$ cat src/rtl/serial_adder_param_if.sv
// Operand/result bundle for the digit-serial adder/subtractor.
interface serial_adder_param_if #(
    parameter int WIDTH = 8
);
    logic             start;
    logic             sub;
    logic             cin;
    logic [WIDTH-1:0] a;
    logic [WIDTH-1:0] b;
    logic             busy;
    logic             done;
    logic [WIDTH-1:0] sum;
    logic             cout;
    logic             ovf;

    modport master (output start, sub, cin, a, b, input busy, done, sum, cout, ovf);
    modport slave  (input start, sub, cin, a, b, output busy, done, sum, cout, ovf);
endinterface

$ cat src/rtl/serial_adder_param.sv
// Digit-serial adder/subtractor: one DIGIT-bit slice with a registered carry,
// WIDTH/DIGIT cycles per operation, sum/cout/ovf published with a done pulse.
module serial_adder_param #(
    parameter int WIDTH = 8,
    parameter int DIGIT = 1
) (
    input logic                clk,
    input logic                rst,
    serial_adder_param_if.slave bus
);
    localparam int N  = WIDTH / DIGIT;
    localparam int CW = (N > 1) ? $clog2(N) : 1;

    typedef enum logic [1:0] {IDLE, RUN, DONE} state_e;

    state_e             state_q, state_d;
    logic [WIDTH-1:0]   a_sh_q, a_sh_d, b_sh_q, b_sh_d;
    logic [WIDTH-1:0]   res_q, res_d, sum_q, sum_d;
    logic               carry_q, carry_d, cout_q, cout_d, ovf_q, ovf_d;
    logic [CW-1:0]      cnt_q, cnt_d;
    logic [DIGIT:0]     slice;
    logic               c_msb;
    logic [WIDTH+DIGIT-1:0] res_cat;

    always_comb begin
        slice   = {1'b0, a_sh_q[DIGIT-1:0]} + {1'b0, b_sh_q[DIGIT-1:0]} + {{DIGIT{1'b0}}, carry_q};
        // Carry into the digit's top bit, recovered from its sum and operand bits
        c_msb   = slice[DIGIT-1] ^ a_sh_q[DIGIT-1] ^ b_sh_q[DIGIT-1];
        res_cat = {slice[DIGIT-1:0], res_q} >> DIGIT;
    end

    always_comb begin
        state_d = state_q;
        a_sh_d  = a_sh_q;
        b_sh_d  = b_sh_q;
        res_d   = res_q;
        carry_d = carry_q;
        cnt_d   = cnt_q;
        sum_d   = sum_q;
        cout_d  = cout_q;
        ovf_d   = ovf_q;
        case (state_q)
            IDLE, DONE: begin
                if (bus.start) begin
                    a_sh_d  = bus.a;
                    b_sh_d  = bus.sub ? ~bus.b : bus.b;
                    carry_d = bus.sub | bus.cin;
                    cnt_d   = '0;
                    state_d = RUN;
                end else begin
                    state_d = IDLE;
                end
            end
            RUN: begin
                res_d   = res_cat[WIDTH-1:0];
                a_sh_d  = a_sh_q >> DIGIT;
                b_sh_d  = b_sh_q >> DIGIT;
                carry_d = slice[DIGIT];
                cnt_d   = cnt_q + CW'(1);
                if (cnt_q == CW'(N - 1)) begin
                    state_d = DONE;
                    sum_d   = res_cat[WIDTH-1:0];
                    cout_d  = slice[DIGIT];
                    ovf_d   = c_msb ^ slice[DIGIT];
                end
            end
            default: state_d = IDLE;
        endcase
    end

    always_ff @(posedge clk or posedge rst) begin
        if (rst) begin
            state_q <= IDLE;
            a_sh_q  <= '0;
            b_sh_q  <= '0;
            res_q   <= '0;
            carry_q <= 1'b0;
            cnt_q   <= '0;
            sum_q   <= '0;
            cout_q  <= 1'b0;
            ovf_q   <= 1'b0;
        end else begin
            state_q <= state_d;
            a_sh_q  <= a_sh_d;
            b_sh_q  <= b_sh_d;
            res_q   <= res_d;
            carry_q <= carry_d;
            cnt_q   <= cnt_d;
            sum_q   <= sum_d;
            cout_q  <= cout_d;
            ovf_q   <= ovf_d;
        end
    end

    assign bus.busy = (state_q == RUN);
    assign bus.done = (state_q == DONE);
    assign bus.sum  = sum_q;
    assign bus.cout = cout_q;
    assign bus.ovf  = ovf_q;
endmodule

$ cat src/flat_wrapper.sv
// flat-port wrapper written by rule: the top's interface ports become plain ports
module serial_adder_param_flat 
#(
    parameter int WIDTH = 8,
    parameter int DIGIT = 1
)
  (clk, rst, bus_start, bus_sub, bus_cin, bus_a, bus_b, bus_busy, bus_done, bus_sum, bus_cout, bus_ovf);
  serial_adder_param_if #(.WIDTH(WIDTH)) bus_i ();
  input logic clk;
  input logic rst;
  input wire logic [$bits(bus_i.start)-1:0] bus_start;
  input wire logic [$bits(bus_i.sub)-1:0] bus_sub;
  input wire logic [$bits(bus_i.cin)-1:0] bus_cin;
  input wire logic [$bits(bus_i.a)-1:0] bus_a;
  input wire logic [$bits(bus_i.b)-1:0] bus_b;
  output wire logic [$bits(bus_i.busy)-1:0] bus_busy;
  output wire logic [$bits(bus_i.done)-1:0] bus_done;
  output wire logic [$bits(bus_i.sum)-1:0] bus_sum;
  output wire logic [$bits(bus_i.cout)-1:0] bus_cout;
  output wire logic [$bits(bus_i.ovf)-1:0] bus_ovf;
  assign bus_i.start = bus_start;
  assign bus_i.sub = bus_sub;
  assign bus_i.cin = bus_cin;
  assign bus_i.a = bus_a;
  assign bus_i.b = bus_b;
  assign bus_busy = bus_i.busy;
  assign bus_done = bus_i.done;
  assign bus_sum = bus_i.sum;
  assign bus_cout = bus_i.cout;
  assign bus_ovf = bus_i.ovf;
  serial_adder_param #(.WIDTH(WIDTH), .DIGIT(DIGIT)) u_core (.clk(clk), .rst(rst), .bus(bus_i));
endmodule
$ cat config.mk
export PLATFORM = ihp-sg13g2
export DESIGN_NAME = serial_adder_param_flat
export DESIGN_NICKNAME = d
export VERILOG_FILES = /design/src/rtl/serial_adder_param_if.sv /design/src/rtl/serial_adder_param.sv /design/src/flat_wrapper.sv
export SDC_FILE = /design/constraint.sdc
export NUM_CORES = 1
export LEC_CHECK = 0
export BUFFER_PORTS_ARGS = -buffer_cell sg13g2_buf_2
export CAP_MARGIN = 20
export CORE_MARGIN = 20
export CORE_UTILIZATION = 52
export CTS_CLUSTER_SIZE = 7
export DETAILED_ROUTE_END_ITERATION = 12
export GPL_TIMING_DRIVEN = 1
export MAX_ROUTING_LAYER = Metal4
export PLACE_DENSITY = 0.77
export SYNTH_ARGS = -nofsm -noshare
export SYNTH_HDL_FRONTEND = slang
export SYNTH_SLANG_ARGS = --single-unit
$ cat constraint.sdc
create_clock -name clk -period 3 [get_ports clk]
set_clock_uncertainty 0.2 [all_clocks]
set_input_delay 0.15 -clock clk [delete_from_list [all_inputs] [get_ports clk]]
set_output_delay 0.15 -clock clk [all_outputs]
set_load 0.05 [all_outputs]
* Yosys cells after proc, flatten, opt, wreduce, memory -nomap -nowiden
Index checks and enable logic that the tools add are counted.
Cells by class: add/sub/neg operators 3, equality and inequality tests 5, mux-type cells 12, bitwise operators 5, reduce and logical (&&, ||, !) cells 5
Operator list (count):
- $pmux W8 S2 | 2
- $mux W8 | 3
- $not A8 Y8 | 1
- $pmux W3 S2 | 1
- $pmux W2 S2 | 1
- $reduce_and A2 Y1 | 2
- $add A3 B1 Y3 const B | 1
- $eq A3 B3 Y1 const B | 1
- $mux W3 | 1
- $xor A1 B1 Y1 | 3
- $add A1 B1 Y2 | 1
- $add A2 B1 Y2 | 1
- $eq A2 B1 Y1 const B | 1
- $eq A2 B2 Y1 const B | 1
- $logic_not A2 Y1 | 1
- $mux W1 | 2
- $mux W2 | 1
- $ne A2 B1 Y1 const B | 1
- $ne A2 B2 Y1 const B | 1
- $pmux W1 S2 | 1
- $reduce_bool A2 Y1 | 1
- $reduce_or A2 Y1 | 1
- $or A1 B1 Y1 | 1
Word-level totals: register bits 40, bits of input ports 21, logic and storage cells 39

* Logic depth before layout (Yosys ltp)
Gate-level depths: netlist of the first run.
depth in word-level cells 5, gate-level depth with buffers 5, depth with buffers taken out 4

* Least setup slack after synthesis of the first run
OpenSTA, ideal clock, no wires.
path type register to register, from reg u_core.state_q[0], to reg u_core.res_q[7], data arrival time 721 ps, data required time 2678 ps, slack 1957 ps, stages on the path, launching flop included 5, path buffers 1, clock period less this slack 1043 ps, cell sequence dfrbpq_1 nand2b_2 inv_2 buf_2 mux2_1
Between the ends: word-level cells in the longest chain between the ends 1
Ends and longest elaborated chain:
- from (decl) | line serial_adder_param.sv:16 | state_e state_q, state_d;
- from (signal assigned) | line serial_adder_param.sv:83 | state_q <= state_d;
- $eq A2 B1 Y1
- net bus_busy | line flat_wrapper.sv:16 | output wire logic [$bits(bus_i.busy)-1:0] bus_busy;
- to (signal assigned) | line serial_adder_param.sv:86 | res_q <= res_d;
- to (decl) | line serial_adder_param.sv:18 | logic [WIDTH-1:0] res_q, res_d, sum_q, sum_d;
The timed path passes the listed nets, and every way through them passes these cells. A chain may end at the register's enable or synchronous reset.

* Worst setup path after layout of the first run
from reg u_core.state_q[0], to out bus_busy
Between the ends: word-level cells in the longest chain between the ends 1
Ends and longest elaborated chain:
- $eq A2 B1 Y1 | line serial_adder_param.sv:95 | assign bus.busy = (state_q == RUN);
- to (decl) | line flat_wrapper.sv:16
No other way between the ends.

==> results of run 1 <==
-- registers in the layout (all words and copies together) (netlist names) --
signal / flops
u_core.carry_q: 1
u_core.b_sh_q: 8
u_core.bus.ovf: 1
u_core.res_q: 7
u_core.bus.cout: 1
u_core.cnt_q: 3
u_core.bus.sum: 8
u_core.state_q: 2
u_core.a_sh_q: 8
-- power by group --
group	internal (mW)	switching (mW)	total, mW
clock	0.111	0.107	0.218
sequential	1.05	0.105	1.15
combinational	0.274	0.355	0.629
-- worst min-delay path by stage --
stage	from	cells after the start	slack, ps	endpoint
final	bus_b[6]	4	20	u_core.b_sh_q[6]
after global routing	bus_b[6]	4	20	u_core.b_sh_q[6]
after CTS	bus_b[6]	4	7	u_core.b_sh_q[6]
after global placement	u_core.cnt_q[1]	1	90	u_core.cnt_q[1]
after detailed placement	u_core.b_sh_q[7]	2	80	u_core.b_sh_q[7]
after floorplan	bus_a[7]	2	50	u_core.a_sh_q[7]
-- tightest hold or removal path, cell delays in order --
cell and delay (ps):
buf_2 60, xor2_1 60, a22oi_1 80, o21ai_1 50
-- cells in the final DEF (no fill, tap or decap), types with 2 or more instances in the layout --
cell type and instances:
inv_1 17, nand2_1 2, buf_4 9, nor2_1 2
buf_2 32, dfrbpq_1 39, nand2b_2 2, mux2_1 18
a22oi_1 14, dlygate4sd3_1 17, o21ai_1 21, a21oi_1 3
xor2_1 8, xnor2_1 3, buf_1 14, nand3_1 5
-- logic make-up (layout without fill, tap and decap cells) --
logic type             count (synthesis)  after routing  share of synthesized area [%]
AO/OA/AOI/OAI                         38             38                          11.80
XOR/XNOR                              11             11                          5.099
buffers and inverters                 24             90                          5.447
AND/OR/NAND/NOR                       19             19                          6.200
multiplexers                          18             18                          10.43
flip-flops                            39             39                          61.02
-- per-layer routing --
| metal | track usage (%) | share of wire [%] |
|---|---|---|
| Metal3 | 8.247 | 43 |
| Metal5 | - | 0 |
| Metal2 | 15.27 | 55 |
| Metal4 | 0 | 1.5 |
-- repair_timing --
item | in CTS | in global routing
resized for setup | 0 | 0
hold buffers | 17 | 0
hold endpoints to repair | 17 | 0
-- area by class of cell --
type                       count  area, um2
sequential                    39       1911
multi-input combinational     86       1051
clock buffer                   9      130.6
clock inverter                 1      5.443
inverter                      17      94.35
fill                         249       1689
timing repair buffer          63      669.5
==> flow_metrics.tcl, run 1 <==
set metrics [dict create \
    dieHeight_um 117.6 \
    synth_top_area_share_pct 61.02 \
    cts.clk_slew.worst_paths_ps 40 \
    finalHoldViolCount 0 \
    synth_common_cells "dfrbpq_1 (39), o21ai_1 (21), mux2_1 (18)" \
    drt_iter0_drc 54 \
    yosysWarnings 1 \
    p_leak_nw 134.8 \
    rsz0062_at_grt "no" \
    drv_slew 0 \
    cp-end-kind "output port" \
    cts_buffers 9 \
    drv_fanout 0 \
    grt_usage_pct 7.881 \
    wire_per_inst_um 25.32 \
    dpl_cell_area_mm2 0.003447 \
    path_delay_family "buffers and inverters" \
    syn_area_per_cell_um2 21.02 \
    pre_cts_ws_ps 1627 \
    drc_errors 0 \
    synth_cell_type_count 24 \
    tightest_slew_ps 230.5 \
    r2r_cells 5 \
    synth_area_leaders "dfrbpq_1 (61%), mux2_1 (10%), o21ai_1 (6.1%)" \
    fin_hold_ws_ps 17.58 \
    syn-num-nets 170 \
    coreArea_mm2 0.005550 \
    start_util_pct 56.42 \
    cp_data_required_time_ps 2650 \
    yosysMostFrequentCell "dfrbpq_1" \
    wl_metal3_um 2353 \
    drv_cap 0 \
    fin_crit_sh_pct 48.61 \
    via_per_inst 5.921 \
    finalPower_mw 1.999 \
    antenna_cells 0 \
    worstPathArrival_ps 1110 \
    tns_ps 0 \
    irDropWorstVdd_mv 2.492 \
    boundaryPins 33 \
    ys_ff_latch 39 \
    cts_root_buf "buf_4" \
    wirelength_um 5444 \
    final_net_count 237 \
    ys.flop_type "dfrbpq_1" \
    grt_overflow_total 0 \
    holdCritPathClass "input pin to flop" \
    post-route-util_pct 69.57 \
    synth_top_area_cell "dfrbpq_1" \
    setup_ws_ps 1542 \
    crit_path_top_delay_cell "dfrbpq_1" \
    critical_path_class "flop to output port" \
    relSlewSlack_pct 90.81 \
    dp.cells 188 \
    setup_viol_count_final 0 \
    grt_pass1_wl_um 8582 \
    critical-path-max-stage-delay_ps 230 \
    tritoncts "done" \
    dr.pass1.iters 4 \
    place_congestion 0.6193 \
    path_max_fanout 8 \
    area_growth_pct 23.29 \
    start_kind "flop" \
    clk_path_buf_depth 2 \
    vias 1273 \
    finalNonFillerCells 215 \
    numPortBuffers 32 \
    metal2_length_um 3008 \
    timing.rr.end "u_core.bus.sum[2]" \
    synthCells 149 \
    startpoint "u_core.state_q[0]" \
    grt_pass1_vias 1335 \
    final_area_mm2 0.003861 \
    grt_antenna_before_repair 0 \
    r2r_setup_slack_ps 1610 \
    drtAntennaViolNets 0 \
    place_hpwl_um 3935 \
    period_needed_ps 1458 \
    power.density_mw_per_mm2 517.8 \
    die-area_mm2 0.01383 \
    tapCellCount 0 \
    crit_cells 4 \
    cts_setup_buffers 0 \
    metal4WireLength_um 83 \
    worstReg2RegStart "u_core.state_q[0]" \
    path_buf_inv 3 \
    h-tree-depth 3 \
    synth_area_mm2 0.003132 \
    grt_max_degree 9 \
    synth-seq-area-share_pct 61.02 \
    drive_gt1_share_pct 21.86 \
    worstSetupEndpoint "bus_busy" \
    num_rows 19 \
    status "complete, no violations" \
    insertion_delay_ps 220 \
    fmax_mhz 685.7 \
    crit_chain "nand2b_2, inv_2, buf_1, buf_2" \
    clkSinkCount 39 \
    fp.dieW_um 117.6 \
]
Note: power is estimated with default switching activity, not from simulation.
==> run 2, diff against run 1 <==
CORE_UTILIZATION = 49   (was 52)
PLACE_DENSITY = 0.76   (was 0.77)
clock period = 1.18 ns   (was 3 ns; I/O delays follow)
==> run 2 against run 1 <==
Against the previous run: worst hold slack better by 45 ps; die area up 4.0%; via count up 2.9%; final area up 4.3%; core utilization down 2.7 points; highest routed layer unchanged; sequential cell count unchanged; clock-buffer cell count unchanged; worst setup slack worse by 1500 ps; register-to-register slack worse by 1600 ps; combinational power rose to 2.7 times the previous value; first-iteration DRC count down 1.9%.
==> flow_metrics.tcl, run 2 (synthesis results as in run 1) <==
set metrics [dict create \
    dieHeight_um 119.9 \
    critical-path-max-stage-delay_ps 390 \
    start_kind "input pin" \
    start_util_pct 51.99 \
    drv_cap 0 \
    grt_antenna_before_repair 0 \
    post-route-util_pct 66.87 \
    power.density_mw_per_mm2 1291 \
    cts.clk_slew.worst_paths_ps 40 \
    grt_usage_pct 8.089 \
    p_leak_nw 155.7 \
    insertion_delay_ps 220 \
    place_hpwl_um 4017 \
    place_congestion 0.6244 \
    clkSinkCount 39 \
    cp-end-kind "flop" \
    metal2_length_um 3071 \
    setup_ws_ps 23.16 \
    wirelength_um 5605 \
    boundaryPins 33 \
    h-tree-depth 3 \
    holdCritPathClass "input pin to flop" \
    num_rows 20 \
    grtUsagemetal4_pct 0.06725 \
    irDropWorstVdd_mv 7.166 \
    drive_gt1_share_pct 25.33 \
    numPortBuffers 32 \
    drv_fanout 0 \
    fin_crit_sh_pct 98.04 \
    tightest_slew_ps 225.4 \
    wire_per_inst_um 24.91 \
    area_growth_pct 28.62 \
    dpl_cell_area_mm2 0.003524 \
    final_area_mm2 0.004028 \
    via_per_inst 5.822 \
    wl_metal3_um 2400 \
    crit_chain "dlygate4sd3_1, buf_2, xnor2_1, dlygate4sd3_1, o21ai_1" \
    drv_slew 0 \
    critical_path_class "input pin to flop" \
    busiest_layer "Metal2" \
    drc_errors 0 \
    cp_data_required_time_ps 1080 \
    rsz0062_at_grt "yes" \
    relSlewSlack_pct 91.01 \
    coreArea_mm2 0.006024 \
    dr.pass1.iters 4 \
    setup_viol_count_final 0 \
    drt_iter0_drc 53 \
    fmax_mhz 864.4 \
    finalHoldViolCount 0 \
    final_common_cell "dfrbpq_1" \
    comb_power_share_pct 33.0 \
    grt_pass1_wl_um 9028 \
    tritoncts "done" \
    grt_overflow_total 0 \
    tns_ps 0 \
    crit_path_top_delay_cell "dlygate4sd3_1" \
    die-area_mm2 0.01439 \
    grt_use_metal3_pct 8.546 \
    drtAntennaViolNets 0 \
    tapCellCount 0 \
    grt_max_degree 9 \
    path_max_fanout 1 \
    clk_path_buf_depth 2 \
    p_seq_share_pct 56.2 \
    vias 1310 \
    worstPathArrival_ps 1060 \
    antenna_cells 0 \
    metal2_usage_pct 15.50 \
    cts_root_buf "buf_4" \
    grt_pass1_vias 1402 \
    status "complete, no violations" \
    p_sw_mw 1.461 \
    pre_cts_ws_ps 72.17 \
    pwr-share-clk_pct 10.8 \
    swShare_pct 28.09 \
    final_net_count 247 \
    internal_power_mw 3.740 \
    period_needed_ps 1157 \
    fp.dieW_um 119.9 \
    cts_buffers 9 \
    crit_top_cell "dlygate4sd3_1" \
    metal4WireLength_um 134 \
    layout_common_cells "dfrbpq_1 (39), buf_2 (38), o21ai_1 (21), dlygate4sd3_1 (21), mux2_1 (18)" \
]
run 2: cell count changes in the layout (fill, tap and decap cells not counted):
cell / before / now
dlygate4sd3_1: 17 / 21
buf_1: 14 / 10
buf_4: 9 / 11
buf_8: 0 / 2
buf_2: 32 / 38
run 2: power by group through the flow:
stage / combinational (mW) / clock, mW / sequential (mW)
finish: 1.71 / 0.564 / 2.92
global route: 1.87 / 0.627 / 2.97
floorplan: 0.965 / 0 / 3.14
global placement: 1.56 / 0 / 2.93
detailed placement: 1.60 / 0 / 2.95
CTS: 1.69 / 0.574 / 2.93
run 2: final cells by class:
type                            count  area [um2]
Timing Repair Buffer               73       836.4
Fill cell                         278        1996
Clock inverter                      1       5.443
Sequential cell                    39        1911
Multi-Input combinational cell     86        1051
Inverter                           17       94.35
Clock buffer                        9       130.6
run 2: critical path, delay by kind of cell:
kind	cells	cell delay, ps
buffers and inverters	3	830
XOR/XNOR	1	90
AO/OA/AOI/OAI	1	80
run 2: per-stage QoR:
step | hold slack [ps] | std cells | total power [mW]
finish | 62.92 | 225 | 5.201
global route | 84.00 | 225 | 5.472
CTS | 51.15 | 225 | 5.192
detailed placement | 33.16 | 194 | 4.555
global placement | 24.75 | 194 | 4.492
floorplan | -45.43 | 149 | 4.102
run 2: final timing paths:
path	start	slack [ps]	depth (start not counted)	endpoint
worst max-delay path	bus_b[7]	20	5	u_core.b_sh_q[7]
min in group asynchronous	rst	310	3	u_core.bus.sum[2]
worst min-delay path	bus_sub	60	5	u_core.b_sh_q[0]
worst min register to register	u_core.a_sh_q[4]	100	2	u_core.a_sh_q[4]
max in group asynchronous	rst	130	5	u_core.a_sh_q[5]
worst max register to register	u_core.state_q[1]	60	5	u_core.bus.sum[6]
run 2: timing repair:
action / in CTS / in global routing
endpoints found under the hold margin: 21 / 0
setup buffers: 0 / 0
hold buffers: 21 / 0
resized for setup: 3 / 3
endpoints found under the setup margin: 1 / 9
run 2: layer usage:
| metal | vias to the layer above | part of all wire, % |
|---|---|---|
| Metal1 | 696 | - |
| Metal2 | 581 | 55 |
| Metal3 | 33 | 43 |
| Metal4 | 0 | 2.4 |
| Metal5 | - | 0 |
==> run 3, diff against run 2 <==
RECOVER_POWER = 25   (was unset)
==> run 3 against run 2 <==
Against the previous run: sequential share of layout area grew 0.24 points; worst hold slack better by 1.1 ps; critical endpoint unchanged; via count rose by 0.38%; global-route usage unchanged; critical path depth stayed put; worst setup slack worse by 2.3 ps; register-to-register slack hardly changed; maximum frequency down 0.20%; clock-buffer cell count unchanged; sequential cell count did not move; largest cell class unchanged.
==> flow_metrics.tcl, run 3 (synthesis results as in run 1) <==
set metrics [dict create \
    fp.dieW_um 119.9 \
    p_leak_nw 154.9 \
    numPortBuffers 32 \
    holdCritPathClass "input pin to flop" \
    place_congestion 0.6244 \
    layout_common_cells "dfrbpq_1 (39), buf_2 (27), o21ai_1 (21), dlygate4sd3_1 (21), buf_1 (21)" \
    cts_root_buf "buf_4" \
    finalPower_mw 5.157 \
    rsz0062_at_grt "yes" \
    cts_setup_buffers 0 \
    num_rows 20 \
    wirelength_um 5590 \
    pre_cts_ws_ps 72.17 \
    drt_iter0_drc 56 \
    die-area_mm2 0.01439 \
    cp_data_required_time_ps 1080 \
    boundaryPins 33 \
    setup_ws_ps 20.84 \
    grt_antenna_before_repair 0 \
    busiest_layer "Metal2" \
    via_per_inst 5.844 \
    antenna_cells 0 \
    drtAntennaViolNets 0 \
    coreArea_mm2 0.006024 \
    relSlewSlack_pct 90.82 \
    clkSinkCount 39 \
    drv_cap 0 \
    dieHeight_um 119.9 \
    drc_errors 0 \
    tns_ps 0 \
    cts.clk_slew.worst_paths_ps 40 \
    dpl_cell_area_mm2 0.003524 \
    grt_pass1_vias 1402 \
    final_common_cell "dfrbpq_1" \
    finalNonFillerCells 225 \
    period_needed_ps 1159 \
    wire_per_inst_um 24.84 \
    power.density_mw_per_mm2 1287 \
    fmax_mhz 862.7 \
    start_kind "input pin" \
    drv_slew 0 \
    metal2_usage_pct 15.50 \
    cp-end-kind "flop" \
    tritoncts "done" \
    grt_max_degree 9 \
    dp.cells 194 \
    final_net_count 247 \
    post-route-util_pct 66.54 \
    tightest_slew_ps 230.1 \
    insertion_delay_ps 220 \
    vias 1315 \
    start_util_pct 51.99 \
    worstPathArrival_ps 1060 \
    irDropWorstVdd_mv 7.160 \
    grt_overflow_total 0 \
    finalHoldViolCount 0 \
    grtUsagemetal4_pct 0.06725 \
    drv_fanout 0 \
    tapCellCount 0 \
    grt_pass1_wl_um 9028 \
    grt_use_metal3_pct 8.546 \
    place_hpwl_um 4017 \
    area_growth_pct 27.98 \
    dr.pass1.iters 4 \
    path_max_fanout 1 \
    setup_viol_count_final 0 \
    critical_path_class "input pin to flop" \
    clk_path_buf_depth 2 \
    status "complete, no violations" \
    grt_usage_pct 8.089 \
    final_area_mm2 0.004008 \
    cts_buffers 9 \
    drive_gt1_share_pct 20.44 \
    fin_hold_ws_ps 64.00 \
    fin_crit_sh_pct 98.23 \
    h-tree-depth 3 \
]
==> run 3: changes by cell type in the layout (fill, tap and decap cells not counted) <==
cell   change
buf_1     +11
buf_2     -11
==> run 3: path summary, 6_finish.rpt <==
path                                endpoint  slack, ps         startpoint  cells past startpoint
setup / recovery            u_core.b_sh_q[7]         20           bus_b[7]                      5
hold / removal              u_core.b_sh_q[0]         60            bus_sub                      5
setup reg to reg           u_core.bus.sum[6]         60  u_core.state_q[1]                      5
hold reg to reg             u_core.a_sh_q[4]        100   u_core.a_sh_q[4]                      2
max in group asynchronous   u_core.b_sh_q[0]        100                rst                      5
min in group asynchronous  u_core.bus.sum[2]        300                rst                      3
==> run 3: worst max-delay path, cell delays in order <==
cell	delay, ps
dlygate4sd3_1	360
buf_2	80
xnor2_1	90
dlygate4sd3_1	390
o21ai_1	80
==> run 3: metal layers <==
layer	share of wire, %	vias up	wire (um)
Metal1	-	697	-
Metal2	55	589	3069
Metal3	43	29	2412
Metal4	1.9	0	109
Metal5	0	-	0
==> run 3: layout make-up <==
cell class / count / area [um2]
clock inverter: 1 / 5.443
multi-input combinational: 86 / 1051
clock buffer: 9 / 130.6
fill: 285 / 2016
inverter: 17 / 94.35
sequential: 39 / 1911
timing repair buffer: 73 / 816.5
==> run 3: report_power, final <==
part / switching [mW] / total, mW / internal [mW]
registers: 0.254 / 2.92 / 2.66
clock network: 0.281 / 0.562 / 0.282
logic: 0.919 / 1.68 / 0.758
total: 1.45 / 5.16 / 3.70
==> run 3: repair_timing <==
action	4_1_cts	5_1_grt
gates cloned	0	0
gates resized for setup	3	3
hold buffers	21	0
endpoints found under the hold margin	21	0
setup endpoints to repair	1	9
